==> config.mk <==
export PLATFORM = asap7
export DESIGN_NAME = ex_muldiv_unit
export DESIGN_NICKNAME = d
export VERILOG_FILES = /design/src/rtl/ex_muldiv_unit.sv
export SDC_FILE = /design/constraint.sdc
export NUM_CORES = 1
export LEC_CHECK = 0
export BUFFER_PORTS_ARGS = -buffer_cell BUFx3_ASAP7_75t_R
export CAP_MARGIN = 20
export CORE_MARGIN = 3
export CORE_UTILIZATION = 42
export CORNER = BC
export DETAILED_ROUTE_END_ITERATION = 16
export PLACE_DENSITY = 0.61
export SETUP_SLACK_MARGIN = 2.0
export SLEW_MARGIN = 20
export SYNTH_ARGS = -nofsm -noshare
export SYNTH_HDL_FRONTEND = slang
export SYNTH_SLANG_ARGS = --single-unit
==> constraint.sdc <==
# times in ps, capacitances in fF
create_clock -name clk -period 540 [get_ports clk]
set_clock_uncertainty 20 [all_clocks]
set_input_delay 27 -clock clk [delete_from_list [all_inputs] [get_ports clk]]
set_output_delay 27 -clock clk [all_outputs]
set_load 2 [all_outputs]
==> src/rtl/ex_muldiv_unit.sv <==
// Iterative RV32M multiply/divide execute unit: shift-add multiply and restoring divide,
// STEP bits per cycle, result presented on the EX modify_flag/modify_address/modify_data triple.
module ex_muldiv_unit #(
   parameter int XLEN       = 32,
   parameter int STEP       = 1,
   parameter int REG_ADDR_W = 5
) (
   input  logic                  clk,
   input  logic                  rst,
   input  logic                  flush,
   input  logic                  in_valid,
   output logic                  in_ready,
   input  logic [2:0]            op,
   input  logic [XLEN-1:0]       op1,
   input  logic [XLEN-1:0]       op2,
   input  logic                  write_flag,
   input  logic [REG_ADDR_W-1:0] dest_address,
   output logic                  out_valid,
   input  logic                  out_ready,
   output logic                  modify_flag,
   output logic [REG_ADDR_W-1:0] modify_address,
   output logic [XLEN-1:0]       modify_data
);
   localparam int ITERS = XLEN / STEP;
   localparam int CNT_W = $clog2(ITERS) + 1;
   localparam logic [XLEN-1:0] MIN_VAL = {1'b1, {(XLEN-1){1'b0}}};

   typedef enum logic [1:0] {IDLE, CALC, DONE} state_t;
   state_t state, state_nxt;

   logic [2:0]            op_q;
   logic                  neg_q;
   logic                  wf_q;
   logic [REG_ADDR_W-1:0] rd_q;
   logic [XLEN-1:0]       b_q;
   logic [2*XLEN-1:0]     acc_q, acc_nxt, prod;
   logic [XLEN:0]         rem_q, rem_nxt, sum;
   logic [XLEN+1:0]       trial;
   logic [CNT_W-1:0]      cnt_q;
   logic [XLEN-1:0]       result;

   logic                  sgn_a, sgn_b, neg_in, div_zero, div_ovf, special;
   logic [XLEN-1:0]       mag_a, mag_b, special_val;

   function automatic logic [2*XLEN-1:0] sign_fix(input logic [2*XLEN-1:0] v, input logic n);
      return n ? -v : v;
   endfunction

   // Operand decode at issue: magnitudes, result sign and the divide corner cases
   always_comb begin
      sgn_a       = op1[XLEN-1] && (op != 3'd3) && (op != 3'd5) && (op != 3'd7);
      sgn_b       = op2[XLEN-1] && (op == 3'd0 || op == 3'd1 || op == 3'd4 || op == 3'd6);
      mag_a       = sgn_a ? -op1 : op1;
      mag_b       = sgn_b ? -op2 : op2;
      neg_in      = (op == 3'd6) ? sgn_a : (sgn_a ^ sgn_b);
      div_zero    = op[2] && (op2 == '0);
      div_ovf     = (op == 3'd4 || op == 3'd6) && (op1 == MIN_VAL) && (op2 == '1);
      special     = div_zero || div_ovf;
      special_val = div_zero ? (op[1] ? op1 : '1) : (op[1] ? '0 : op1);
   end

   // Iteration: acc low half holds multiplier / dividend-then-quotient
   always_comb begin
      acc_nxt = acc_q;
      rem_nxt = rem_q;
      sum     = '0;
      trial   = '0;
      for (int i = 0; i < STEP; i++) begin
         if (op_q[2]) begin
            rem_nxt = {rem_nxt[XLEN-1:0], acc_nxt[XLEN-1]};
            acc_nxt = {acc_nxt[2*XLEN-1:XLEN], acc_nxt[XLEN-2:0], 1'b0};
            trial   = {1'b0, rem_nxt} - {2'b00, b_q};
            if (!trial[XLEN+1]) begin
               rem_nxt    = trial[XLEN:0];
               acc_nxt[0] = 1'b1;
            end
         end else begin
            sum     = {1'b0, acc_nxt[2*XLEN-1:XLEN]} + (acc_nxt[0] ? {1'b0, b_q} : '0);
            acc_nxt = {sum, acc_nxt[XLEN-1:1]};
         end
      end
      prod = sign_fix(acc_nxt, neg_q);
      case (op_q)
         3'd0:             result = prod[XLEN-1:0];
         3'd1, 3'd2, 3'd3: result = prod[2*XLEN-1:XLEN];
         3'd4, 3'd5:       result = prod[XLEN-1:0];
         default: begin
            prod   = sign_fix({{(XLEN-1){1'b0}}, rem_nxt}, neg_q);
            result = prod[XLEN-1:0];
         end
      endcase
   end

   always_ff @(posedge clk or posedge rst) begin
      if (rst) state <= IDLE;
      else     state <= state_nxt;
   end

   always_comb begin
      state_nxt = state;
      case (state)
         IDLE:    if (in_valid) state_nxt = special ? DONE : CALC;
         CALC:    if (cnt_q == CNT_W'(1)) state_nxt = DONE;
         DONE:    if (out_ready) state_nxt = IDLE;
         default: state_nxt = IDLE;
      endcase
      if (flush) state_nxt = IDLE;
   end

   assign in_ready  = (state == IDLE);
   assign out_valid = (state == DONE);

   always_ff @(posedge clk or posedge rst) begin
      if (rst) begin
         op_q           <= '0;
         neg_q          <= 1'b0;
         wf_q           <= 1'b0;
         rd_q           <= '0;
         b_q            <= '0;
         acc_q          <= '0;
         rem_q          <= '0;
         cnt_q          <= '0;
         modify_flag    <= 1'b0;
         modify_address <= '0;
         modify_data    <= '0;
      end else if (flush) begin
         modify_flag <= 1'b0;
      end else begin
         case (state)
            IDLE: if (in_valid) begin
               op_q  <= op;
               neg_q <= neg_in;
               wf_q  <= write_flag;
               rd_q  <= dest_address;
               b_q   <= mag_b;
               acc_q <= {{XLEN{1'b0}}, mag_a};
               rem_q <= '0;
               cnt_q <= CNT_W'(ITERS);
               if (special) begin
                  modify_flag    <= write_flag;
                  modify_address <= dest_address;
                  modify_data    <= special_val;
               end
            end
            CALC: begin
               acc_q <= acc_nxt;
               rem_q <= rem_nxt;
               cnt_q <= cnt_q - 1'b1;
               if (cnt_q == CNT_W'(1)) begin
                  modify_flag    <= wf_q;
                  modify_address <= rd_q;
                  modify_data    <= result;
               end
            end
            DONE:    if (out_ready) modify_flag <= 1'b0;
            default: ;
         endcase
      end
   end
endmodule

== Word-level counts from Yosys, hierarchy flattened ==
Cells that the tools add are included.
Storage, ports and cells
  output and inout bits: 40
  word-level logic and storage cells: 109
  input port bits: 78
  bits in registers: 185
Cells by class
  bitwise gates (word level): 2
  equal/unequal tests: 23
  add/subtract/negate cells: 7
  reductions and logical operators: 25
  multiplexer cells: 40
Operators with widths (count)
  $mux 32: 10
  $mux 64: 3
  $pmux 32 s2: 2
  $pmux 64 s2: 1
  $mux 33: 3
  $neg 32->32: 3
  $pmux 33 s2: 1
  $eq 32x32->1 const B: 2
  $neg 64->64: 1
  $sub 33x32->34: 1
  $add 32x32->33: 1
  $logic_not 32->1: 1
  $mux 5: 3
  $eq 3x3->1 const B: 4
  $ne 3x3->1 const B: 4
  $pmux 6 s2: 1
  $mux 2: 5
  $pmux 5 s2: 1
  $reduce_and 5->1: 2
  $ne 3x2->1 const B: 3
  $reduce_and 3->1: 3
  $logic_and 1x1->1: 7
  $mux 1: 7
  $eq 3x1->1 const B: 2
  18 further kinds: 26

== Logic depth before layout (Yosys ltp) ==
Gate-level depths: netlist of the first run.
  depth in word-level cells: 9
  gate-level depth with buffers: 18
  mapped depth without buffers: 16

== Worst setup path after synthesis of the first run ==
No wires, ideal clock.
  path kind: register -> register
  start: register rem_q[24]
  end: register modify_data[31]
  path slack: 62.2 ps
  cell stages (with the launch flop): 17
  buffers on the path: 2
  arrival: 443.0 ps
  path through: DFFASRHQNx1 > INVx2 > AND2x2 > MAJx2 > AO21x2 > AOI221x1 > OA211x2 > BUFx3 > OAI21x1 > OA211x2 > AND3x1 > BUFx3 > AND4x1 > AND5x1 > AND4x1 > OA21x2 > OA31x2
Between the ends
  word-level cells in the longest chain between the ends: 8
RTL lines
  start, declared: RTL line 37  | logic [XLEN:0] rem_q, rem_nxt, sum;
  start signal, assigned: RTL line 147  | rem_q <= rem_nxt;
  $sub 33x32->34: RTL line 72  | trial = {1'b0, rem_nxt} - {2'b00, b_q};
  $mux 1 / $mux 33 (equally long branches): RTL line 73  | if (!trial[XLEN+1]) begin
  $mux 64 / $mux 33 (equally long branches): RTL line 69  | if (op_q[2]) begin
  $neg 64->64 / $neg 32->32 (equally long branches): RTL line 46  | return n ? -v : v;
  $mux 64 / $mux 32 (equally long branches): RTL line 46
  $pmux 32 s2 (*): RTL line 83  | case (op_q)
  $mux 32 (*): RTL line 149  | if (cnt_q == CNT_W'(1)) begin
  $pmux 32 s2 (*): RTL line 129  | case (state)
  end signal, assigned: RTL line 142  | modify_data <= special_val;
  end signal, assigned: RTL line 152  | modify_data <= result;
  end, declared: RTL line 22  | output logic [XLEN-1:0] modify_data
Every way passes the cells marked *; elsewhere a longest branch is shown, timed or not. The select of a mux whose other input is x is not followed.
A chain may end at the register's enable or synchronous reset.

== Worst setup path after layout of the first run ==
  start: register rem_q[28]
  end: register modify_data[20]
Between the ends
  word-level cells in the longest chain between the ends: 8
RTL lines (RTL line)
  $sub 33x32->34 (*): 72
  $mux 1 / $mux 33 (equally long branches): 73
  $mux 64 / $mux 33 (equally long branches): 69
  $neg 64->64 / $neg 32->32 (equally long branches): 46
  $mux 64 / $mux 32 (equally long branches): 46
  $pmux 32 s2 (*): 83
  $mux 32 (*): 149
  $pmux 32 s2 (*): 129
Marked as above.

==> load_flow_metrics.sql, run 1 <==
INSERT INTO impl_metrics (metric_group, metric, value, unit) VALUES
('critical_path', 'worst_setup_ep_type', 'flop', ''),
('sta', 'report.final.slew_viol_count', '0', ''),
('route', 'm3_wirelength', '5370', 'µm'),
('sta', 'max_slew_margin', '19.8', '%'),
('placed_design', 'gp_congestion', '0.643', ''),
('run_status', 'failed_checks', 'negative hold slack', ''),
('global_route', 'grt_util_all_layers', '11.0', '%'),
('clock_tree', 'clock_latency', '78', 'ps'),
('clock_tree', 'cts.clk_slew.worst_paths', '14', 'ps'),
('global_route', 'via_count_of_the_first_global_routing_pass', '26900', ''),
('synthesis', 'yosysWarnings', '1', ''),
('clock_tree', 'cts_num_sinks', '184', ''),
('critical_path', 'worstPathMaxFanout', '21', ''),
('route', 'post_drt_via_cell_ratio', '8.97', ''),
('route', 'detail_route.wirelength', '11500', 'µm'),
('clock_tree', 'tritoncts.num_buffers', '17', ''),
('cells_and_area', 'areaGrowthSynthToFinish', '13.9', '%'),
('critical_path', 'worstPathCellList', 'XNOR2x2 -> AND2x2 -> AND4x1 -> AND2x2 -> OAI21x1 -> OA211x2 -> OAI21x1 -> OA211x2 -> AND5x1 -> AND4x1 -> AO21x1 -> XOR2x2 -> AO221x1 -> AO22x1', ''),
('synthesis', 'yosys-top-cells-area', 'DFFASRHQNx1_ASAP7_75t_R, XNOR2x2_ASAP7_75t_R, AO21x1_ASAP7_75t_R', ''),
('critical_path', 'timing.critical_path.arrival', '561', 'ps'),
('pwr', 'power_density', '20100', 'nW/µm²'),
('placed_design', 'placement.io_buffers', '117', ''),
('clock_tree', 'cts.repair_timing.setup_buffer_count', '0', ''),
('synthesis', 'synth_async_sr_flop_share', '100', '%'),
('clock_tree', 'post_cts_resized', '0', ''),
('synthesis', 'ys_top_cells_by_count', 'BUFx2_ASAP7_75t_R, AO21x1_ASAP7_75t_R, AND2x2_ASAP7_75t_R', ''),
('die', 'design.core.area', '813', 'µm²'),
('job', 'cap_violations', '0', ''),
('global_route', 'grt_first_pass_wirelength', '16500', 'µm'),
('synthesis', 'synth_flop_cell', 'DFFASRHQNx1_ASAP7_75t_R', ''),
('critical_path', 'cp_slowest_cell', 'OA211x2_ASAP7_75t_R', ''),
('pwr', 'static-leakage-power', '244', 'nW'),
('run_status', 'run_status', 'finished with violations', ''),
('global_route', 'maximum_number_of_pins_on_one_net_before_global_route_repair', '73', ''),
('synthesis', 'syn_inst', '2783', ''),
('sta', 'max_freq', '1910', 'MHz'),
('sta', 'post-route-min-period', '525', 'ps'),
('die', 'pin_count', '118', ''),
('global_route', 'gr-total-overflow', '0', ''),
('route', 'route.layer.m2.wl', '3930', 'µm'),
('route', 'remaining_drc_errors', '0', ''),
('critical_path', 'worst-setup-path-type', 'flop to flop', ''),
('synthesis', 'netlist.area_leader.share', '20.1', '%'),
('sta', 'totalNegativeSetupSlack', '0', 'ps'),
('die', 'dieArea', '1200', 'µm²'),
('synthesis', 'ys_seq_area_share', '20.1', '%'),
('critical_path', 'crit_required', '576', 'ps'),
('sta', 'endpoints_failing_hold', '4', ''),
('placed_design', 'dp_hpwl', '8770', 'µm'),
('sta', 'final_min_period_over_clock_period', '97.1', '%'),
('route', 'vias', '31600', ''),
('synthesis', 'syn_avg_cell_area', '0.124', 'µm²'),
('sta', 'final.hold.worst_slack', '-2.53', 'ps'),
('route', 'wl_m4', '1730', 'µm'),
('critical_path', 'timing.critical_path.from_type', 'flop', ''),
('cells_and_area', 'drive_above_1_share', '45.0', '%'),
('cells_and_area', 'finalNonFillerCells', '3523', ''),
('pwr', 'vdd_drop_max', '0.00687', 'V'),
('die', 'fp.dieW', '34.7', 'µm'),
('worst_hold_path', 'timing.hold.worst.class', 'input port to async pin', ''),
('cells_and_area', 'diodes', '0', ''),
('cells_and_area', 'filler_cell_count', '4201', ''),
('clock_tree', 'clock_tree.root_cell', 'BUFx8_ASAP7_75t_R', ''),
('die', 'die_h', '34.7', 'µm'),
('die', 'initial_utilization', '42.6', '%'),
('critical_path', 'cpLargestDelayFamily', 'compound AO/OA/AOI/OAI gates', ''),
('critical_path', 'cpPeakStageDelay', '68', 'ps'),
('route', 'dr.pass1.iters', '5', ''),
('synthesis', 'syn_area', '346', 'µm²'),
('clock_tree', 'cts.htree.levels', '4', ''),
('cells_and_area', 'num-nets-final', '3327', '');
==> placed cells by master, fill, tap and decap left out, drive strengths merged, types with 13 or more instances in the layout <==
cell and count:
AND2 186, AND3 136, AND4 87, AND5 31
AO21 194, AO211 22, AO22 31, AO221 46
AO31 14, AO32 25, AOI21 63, AOI211 16
BUF 505, DFFASRHQN 184, INV 188, MAJ 64
NAND2 140, NAND3 16, NOR2 89, NOR3 21
OA21 145, OA211 97, OA22 13, OA222 27
OA31 24, OAI21 58, OAI22 65, OR2 85
OR3 123, OR4 59, OR5 31, TIEHI 184
XNOR2 169, XOR2 80
==> layer usage <==
| layer | vias up | part of all wire, % | global-route usage (%) |
|---|---|---|---|
| M7 | - | 0 | 0 |
| M6 | 0 | 0.12 | 0.138 |
| M5 | 4 | 4.1 | 3.04 |
| M4 | 286 | 15 | 4.14 |
| M3 | 2834 | 47 | 21.5 |
| M2 | 17500 | 34 | 25.0 |
| M1 | 11000 | - | - |
==> final cells by class <==
type                    instances  area, µm²  area share, %
multi-input cells            2190        252           63.9
clock buffers                  17       5.31           1.35
repair buffers                488       40.0           10.1
inverters                     183       8.08           2.05
tie cells                     184       8.05           2.04
flip-flops and latches        184       69.8           17.7
clock inverters                14       3.56          0.902
well taps                     263       7.67           1.95
==> sequential cells by signal, summed over array words and instances (netlist names) <==
register,flops
acc_q,64
state,2
wf_q,1
op_q,3
b_q,32
modify_address,5
cnt_q,6
rem_q,32
modify_flag,1
neg_q,1
modify_data,32
rd_q,5
==> per-stage QoR <==
step           power [W]  area [µm²]  utilization, %  hold WS [ps]  setup WS, ps
3_3_place_gp     0.00711         365            44.9          19.3          33.6
3_5_place_dp     0.00715         365            44.9          19.5          28.4
4_1_cts          0.00783         394            48.4         0.357          32.7
2_1_floorplan    0.00627         354               -          11.9          62.2
5_1_grt          0.00813         394            48.5         0.829          8.43
6_report         0.00792         394            48.5         -2.53          15.4
==> logic make-up (layout without fill, tap and decap cells) <==
family / count (synthesis) / in the layout / synth area share [%]
AOI/OAI and AO/OA: 872 / 872 / 31.4
xor gates and xnor gates: 249 / 249 / 11.5
adders and majority gates: 65 / 65 / 2.48
buffers and inverters: 408 / 702 / 7.10
DFF: 184 / 184 / 20.1
other: 1 / 184 / 0.0126
and+or+nand+nor: 1004 / 1004 / 27.3
==> worst reg2reg max path, delay by kind of cell (launching register included) <==
family / cells / stage delay (ps)
AOI/OAI and AO/OA: 7 / 226
xor gates and xnor gates: 2 / 53
and+or+nand+nor: 5 / 149
DFF: 1 / 56
==> report_power, final <==
| group | leakage (nW) | switching, W | internal [W] |
|---|---|---|---|
| combinational | 216 | 0.00319 | 0.00297 |
| sequential | 20.7 | 0.000351 | 0.000821 |
| clock | 6.83 | 0.000277 | 0.000314 |
| total | 244 | 0.00382 | 0.00411 |
==> final timing paths <==
kind                                      start         endpoint  cells after the start  slack [ps]
max in group asynchronous                   rst         rem_q[6]                      7         408
min in group clk                        op1[23]  modify_data[23]                      6         0.6
worst max register to register        rem_q[28]  modify_data[20]                     14          15
worst min register to register  modify_data[23]  modify_data[23]                      1          20
worst max-delay path                  rem_q[28]  modify_data[20]                     14          15
worst min-delay path                        rst        rem_q[27]                      7          -3
No activity file was read; power rests on OpenSTA's default activity.
==> run 2: changes to the inputs <==
- PLACE_DENSITY: 0.61 -> 0.65
- SKIP_LAST_GASP: not set -> 1
==> run 2 against run 1 <==
Effect of this change:
- the flow now finishes without violations
- non-clock buffer count down 45
- cell count down 1.2%
- via count down 0.89%
- highest routed layer unchanged
==> load_flow_metrics.sql, run 2 (synthesis results as in run 1) <==
INSERT INTO impl_metrics (metric_group, metric, value, unit) VALUES
('run_status', 'run_status', 'finished, final reports clean', ''),
('worst_hold_path', 'timing.hold.worst.class', 'input port to flop', ''),
('critical_path', 'worst_setup_ep_type', 'flop', ''),
('critical_path', 'reg2reg_setup_slack', '18', 'ps'),
('global_route', 'maximum_number_of_pins_on_one_net_before_global_route_repair', '78', ''),
('placed_design', 'dp_hpwl', '8610', 'µm'),
('route', 'vias', '31300', ''),
('die', 'die_h', '34.7', 'µm'),
('sta', 'final_min_period_over_clock_period', '96.7', '%'),
('clock_tree', 'clock_tree.root_cell', 'BUFx8_ASAP7_75t_R', ''),
('die', 'dieArea', '1200', 'µm²'),
('worst_hold_path', 'min_path_cells', '5', ''),
('critical_path', 'timing.critical_path.arrival', '552', 'ps'),
('clock_tree', 'cts_num_sinks', '184', ''),
('global_route', 'grt_util_all_layers', '10.9', '%'),
('pwr', 'static-leakage-power', '241', 'nW'),
('critical_path', 'worstPathMaxFanout', '17', ''),
('cells_and_area', 'register_with_the_highest_flop_count', 'acc_q', ''),
('clock_tree', 'hold_buffers', '236', ''),
('critical_path', 'worst-setup-path-type', 'flop to flop', ''),
('critical_path', 'rr_endpoint', 'modify_data[28]', ''),
('clock_tree', 'cts.htree.levels', '4', ''),
('die', 'design.core.area', '813', 'µm²'),
('cells_and_area', 'diodes', '0', ''),
('pwr', 'power_density', '20200', 'nW/µm²'),
('cells_and_area', 'finalNonFillerCells', '3479', ''),
('cells_and_area', 'num-nets-final', '3282', ''),
('global_route', 'grt_first_pass_wirelength', '16300', 'µm'),
('route', 'remaining_drc_errors', '0', ''),
('sta', 'endpoints_failing_hold', '0', ''),
('sta', 'rsz_0062_raised_after_global_routing', 'false', ''),
('die', 'placement_rows', '105', ''),
('clock_tree', 'cts-root-to-sink-buffers', '2', ''),
('sta', 'post-route-min-period', '522', 'ps'),
('cells_and_area', 'drive_above_1_share', '44.2', '%'),
('sta', 'transition_time_at_the_pin_with_the_least_slew_margin', '231', 'ps'),
('clock_tree', 'clock_latency', '68', 'ps'),
('die', 'pin_count', '118', ''),
('sta', 'report.final.setup_viol', '0', ''),
('route', 'detail_route.wirelength', '11300', 'µm'),
('job', 'cap_violations', '0', ''),
('route', 'initialDrtViolationCount', '964', ''),
('die', 'fp.dieW', '34.7', 'µm'),
('critical_path', 'timing.critical_path.from_type', 'flop', ''),
('cells_and_area', 'flip_flop_count_of_the_largest_register_all_copies_and_words_added', '64', ''),
('critical_path', 'worst_setup_path_startpoint', 'acc_q[0]', ''),
('sta', 'max_freq', '1920', 'MHz'),
('worst_hold_path', 'timing.hold.worst.start', 'op2[12]', ''),
('pwr', 'vdd_drop_max', '0.00648', 'V'),
('placed_design', 'placed_cells', '3210', ''),
('clock_tree', 'cts.repair_timing.setup_buffer_count', '0', ''),
('cells_and_area', 'layout.cells.most_common_list', 'BUFx2_ASAP7_75t_R, BUFx3_ASAP7_75t_R, AO21x1_ASAP7_75t_R', ''),
('cells_and_area', 'areaGrowthSynthToFinish', '12.8', '%'),
('critical_path', 'worst_reg2reg_path_startpoint', 'acc_q[0]', ''),
('die', 'initial_utilization', '42.6', '%'),
('worst_hold_path', 'holdPathEnd', 'b_q[12]', ''),
('clock_tree', 'cts.clk_slew.worst_paths', '12', 'ps'),
('cells_and_area', 'layout.cell_area.non_filler', '390', 'µm²'),
('pwr', 'p_total', '0.00789', 'W'),
('critical_path', 'worst_case_reg_to_reg_path_depth', '15', ''),
('global_route', 'gr-total-overflow', '0', ''),
('clock_tree', 'cts_tree', 'done', ''),
('clock_tree', 'tritoncts.num_buffers', '17', ''),
('sta', 'max_slew_margin', '27.9', '%'),
('route', 'dr.pass1.iters', '4', ''),
('critical_path', 'crit_required', '570', 'ps'),
('placed_design', 'placement.cell_area', '364', 'µm²'),
('route', 'ant_nets', '0', ''),
('route', 'wire_per_inst', '3.25', 'µm'),
('sta', 'totalNegativeSetupSlack', '0', 'ps'),
('clock_tree', 'post_cts_resized', '0', ''),
('sta', 'report.final.slew_viol_count', '0', ''),
('cells_and_area', 'fin_util', '48.0', '%'),
('placed_design', 'placement.io_buffers', '117', ''),
('route', 'post_drt_via_cell_ratio', '9.00', ''),
('global_route', 'via_count_of_the_first_global_routing_pass', '26600', ''),
('cells_and_area', 'layout_commonest_cell', 'BUFx2_ASAP7_75t_R', ''),
('placed_design', 'gp_congestion', '0.639', '');
run 2: through the flow:
| step | setup WS [ps] | hold slack [ps] |
|---|---|---|
| final | 17.9 | 4.65 |
| after global routing | 10.9 | 2.03 |
| after CTS | 29.5 | 0.0455 |
| after detailed placement | 31.1 | 19.3 |
| after global placement | 32.6 | 19.2 |
| after floorplan | 62.2 | 11.9 |
run 2: worst max path at each step:
stage / to / slack [ps] / cells past startpoint
5_1_grt: modify_data[24] / 11 / 14
3_3_place_gp: modify_data[28] / 33 / 15
6_report: modify_data[28] / 18 / 15
3_5_place_dp: modify_address[3] / 31 / 15
2_1_floorplan: modify_data[31] / 62 / 16
4_1_cts: modify_data[28] / 29 / 15
run 2: where the power goes:
part | switching (W) | total (W) | internal [W]
combinational | 0.00319 | 0.00613 | 0.00294
clock | 0.000268 | 0.000592 | 0.000324
sequential | 0.000343 | 0.00116 | 0.000821
total | 0.00380 | 0.00789 | 0.00408
run 2: cell type report:
class	count	area, µm²
well taps	263	7.67
clock buffers	19	5.66
multi-input cells	2190	252
clock inverters	13	3.13
flip-flops and latches	184	69.8
fillers	4166	422
repair buffers	443	36.3
tie cells	184	8.05
inverters	183	8.08
run 2: metal layers:
| metal | GRT usage (%) | vias up | wire [µm] |
|---|---|---|---|
| M5 | 3.01 | 6 | 473 |
| M7 | 0 | - | 0 |
| M1 | - | 10900 | - |
| M4 | 3.67 | 289 | 1630 |
| M2 | 24.1 | 17300 | 3710 |
| M3 | 22.0 | 2801 | 5490 |
| M6 | 0 | 0 | 2 |
run 2: critical path, stage by stage, from the launching register on:
cell,delay [ps]
DFFASRHQNx1_ASAP7_75t_R,50
BUFx3_ASAP7_75t_R,29
OA21x2_ASAP7_75t_R,28
OR4x1_ASAP7_75t_R,35
OA211x2_ASAP7_75t_R,29
OR4x1_ASAP7_75t_R,43
AO31x2_ASAP7_75t_R,22
OR2x2_ASAP7_75t_R,19
NAND3x1_ASAP7_75t_R,31
AND4x1_ASAP7_75t_R,37
AND4x1_ASAP7_75t_R,31
AND5x1_ASAP7_75t_R,31
OR2x2_ASAP7_75t_R,15
XOR2x2_ASAP7_75t_R,25
AO221x1_ASAP7_75t_R,23
OA211x2_ASAP7_75t_R,21
==> run 3: changes to the inputs <==
- PLACE_DENSITY: 0.65 -> 0.66
==> run 3 against run 2 <==
Effect of this change:
- worst hold slack lost 2.6 ps
- first-iteration DRC count grew 2.6%
- global-route usage shrank 0.094 points
- largest cell class unchanged
- critical endpoint unchanged
- highest routed layer is now M7
- total power grew 0.57%
- largest power group unchanged
- fmax grew 0.11%
==> load_flow_metrics.sql, run 3 (synthesis results as in run 1) <==
INSERT INTO impl_metrics (metric_group, metric, value, unit) VALUES
('cells_and_area', 'layout.cell_area.non_filler', '391', 'µm²'),
('pwr', 'power_density', '20300', 'nW/µm²'),
('clock_tree', 'tritoncts.num_buffers', '17', ''),
('route', 'wire_per_inst', '3.22', 'µm'),
('critical_path', 'timing.critical_path.from_type', 'flop', ''),
('sta', 'final_min_period_over_clock_period', '96.6', '%'),
('placed_design', 'placement.cell_area', '364', 'µm²'),
('sta', 'transition_time_at_the_pin_with_the_least_slew_margin', '269', 'ps'),
('sta', 'post-route-min-period', '522', 'ps'),
('die', 'fp.dieW', '34.7', 'µm'),
('pwr', 'power.switching_fraction', '48.1', '%'),
('pwr', 'power_switching', '0.00381', 'W'),
('pwr', 'seq_power_share', '14.9', '%'),
('sta', 'endpoints_failing_hold', '0', ''),
('route', 'dr.pass1.iters', '6', ''),
('worst_hold_path', 'timing.hold.worst.class', 'input port to flop', ''),
('route', 'route.layer.m2.wl', '3720', 'µm'),
('global_route', 'grt_util_all_layers', '10.8', '%'),
('sta', 'report.final.setup_viol', '0', ''),
('placed_design', 'gp_congestion', '0.664', ''),
('sta', 'report.final.slew_viol_count', '0', ''),
('run_status', 'run_status', 'finished, final reports clean', ''),
('placed_design', 'placement.io_buffers', '117', ''),
('critical_path', 'worst_setup_ep_type', 'flop', ''),
('route', 'remaining_drc_errors', '0', ''),
('job', 'cap_violations', '0', ''),
('sta', 'rsz_0062_raised_after_global_routing', 'false', ''),
('route', 'm3_wirelength', '5460', 'µm'),
('clock_tree', 'cts_num_sinks', '184', ''),
('die', 'pin_count', '118', ''),
('pwr', 'power.combinational.fraction', '77.6', '%'),
('critical_path', 'worstPathMaxFanout', '12', ''),
('clock_tree', 'cts.htree.levels', '4', ''),
('cells_and_area', 'drive_above_1_share', '44.5', '%'),
('pwr', 'p_clk_share', '7.5', '%'),
('global_route', 'maximum_number_of_pins_on_one_net_before_global_route_repair', '103', ''),
('route', 'detail_route.wirelength', '11300', 'µm'),
('sta', 'max_freq', '1920', 'MHz'),
('clock_tree', 'clock_latency', '68', 'ps'),
('clock_tree', 'clock_tree.root_cell', 'BUFx8_ASAP7_75t_R', ''),
('die', 'initial_utilization', '42.6', '%'),
('die', 'design.core.area', '813', 'µm²'),
('critical_path', 'worst-setup-path-type', 'flop to flop', ''),
('cells_and_area', 'finalNonFillerCells', '3492', ''),
('global_route', 'gr-total-overflow', '0', ''),
('cells_and_area', 'filler_cell_count', '4112', ''),
('cells_and_area', 'areaGrowthSynthToFinish', '12.9', '%'),
('pwr', 'p_int', '0.00412', 'W'),
('clock_tree', 'post_cts_resized', '0', ''),
('route', 'vias', '31500', ''),
('sta', 'totalNegativeSetupSlack', '0', 'ps'),
('critical_path', 'timing.critical_path.arrival', '552', 'ps'),
('route', 'wl_m4', '1650', 'µm'),
('die', 'dieArea', '1200', 'µm²'),
('die', 'placement_rows', '105', ''),
('route', 'post_drt_via_cell_ratio', '9.03', ''),
('pwr', 'vdd_drop_max', '0.00585', 'V'),
('sta', 'max_slew_margin', '15.9', '%'),
('global_route', 'via_count_of_the_first_global_routing_pass', '26900', ''),
('route', 'initialDrtViolationCount', '989', ''),
('clock_tree', 'cts-root-to-sink-buffers', '2', ''),
('clock_tree', 'cts_tree', 'done', ''),
('route', 'ant_nets', '0', ''),
('cells_and_area', 'layout.cells.most_common_list', 'BUFx2_ASAP7_75t_R, AO21x1_ASAP7_75t_R, AND2x2_ASAP7_75t_R', ''),
('global_route', 'grt_first_pass_wirelength', '16200', 'µm'),
('pwr', 'p_total', '0.00793', 'W'),
('placed_design', 'placed_cells', '3202', ''),
('clock_tree', 'hold_buffers', '256', ''),
('critical_path', 'crit_required', '571', 'ps'),
('sta', 'final.hold.worst_slack', '2.02', 'ps'),
('cells_and_area', 'register_with_the_highest_flop_count', 'acc_q', ''),
('cells_and_area', 'num-nets-final', '3295', ''),
('pwr', 'static-leakage-power', '241', 'nW'),
('cells_and_area', 'flip_flop_count_of_the_largest_register_all_copies_and_words_added', '64', ''),
('cells_and_area', 'diodes', '0', ''),
('placed_design', 'dp_hpwl', '8510', 'µm'),
('die', 'die_h', '34.7', 'µm'),
('cells_and_area', 'layout_commonest_cell', 'BUFx2_ASAP7_75t_R', ''),
('clock_tree', 'cts.repair_timing.setup_buffer_count', '0', ''),
('clock_tree', 'cts.clk_slew.worst_paths', '13', 'ps');
run 3: path summary, 6_finish.rpt:
path | from | endpoint | slack (ps) | cells past startpoint
worst max-delay path | acc_q[0] | modify_data[28] | 18 | 16
max in group asynchronous | rst | rem_q[3] | 369 | 8
worst min-delay path | op2[19] | b_q[19] | 2 | 5
worst max register to register | acc_q[0] | modify_data[28] | 18 | 16
worst min register to register | modify_data[0] | modify_data[0] | 20 | 1
min in group asynchronous | rst | modify_data[21] | 9 | 7
run 3: per-layer routing:
metal	vias to the layer above	share of wire [%]	track usage, %
M4	287	15	3.61
M6	2	0.15	0.00510
M5	14	3.5	2.59
M2	17400	33	24.2
M1	10900	-	-
M3	2901	49	21.9
M7	-	0.044	0.0370
run 3: area by class of cell:
cell class                 count  area (µm²)  area share, %
timing repair buffer         456        37.0           9.47
sequential                   184        69.8           17.9
tap                          263        7.67           1.96
tie                          184        8.05           2.06
multi-input combinational   2190         252           64.5
inverter                     183        8.08           2.07
clock inverter                12        2.60          0.664
clock buffer                  20        5.73           1.47
run 3: stage by stage:
step | setup slack [ps] | util [%]
2_1_floorplan | 62.2 | -
3_3_place_gp | 36.8 | 44.7
3_5_place_dp | 34.6 | 44.7
4_1_cts | 27.2 | 48.0
5_1_grt | 15.2 | 48.1
6_report | 18.5 | 48.1
run 3: power groups by stage:
stage,clock (W),combinational [W],sequential [W]
after floorplan,0,0.00525,0.00102
after global placement,0,0.00589,0.00118
after detailed placement,0,0.00594,0.00119
after CTS,0.000596,0.00604,0.00117
after global routing,0.000615,0.00628,0.00120
final,0.000594,0.00616,0.00118
run 3: worst max-delay path: stages, from the launching register on:
cell                     delay [ps]
DFFASRHQNx1_ASAP7_75t_R          51
BUFx3_ASAP7_75t_R                24
INVx1_ASAP7_75t_R                12
BUFx3_ASAP7_75t_R                21
AND5x1_ASAP7_75t_R               31
OR4x1_ASAP7_75t_R                39
AOI22x1_ASAP7_75t_R              15
AO211x2_ASAP7_75t_R              33
AND3x1_ASAP7_75t_R               24
OA31x2_ASAP7_75t_R               30
AND4x1_ASAP7_75t_R               37
AND4x1_ASAP7_75t_R               31
AND5x1_ASAP7_75t_R               31
OR2x2_ASAP7_75t_R                15
XOR2x2_ASAP7_75t_R               25
AO221x1_ASAP7_75t_R              23
OA211x2_ASAP7_75t_R              21
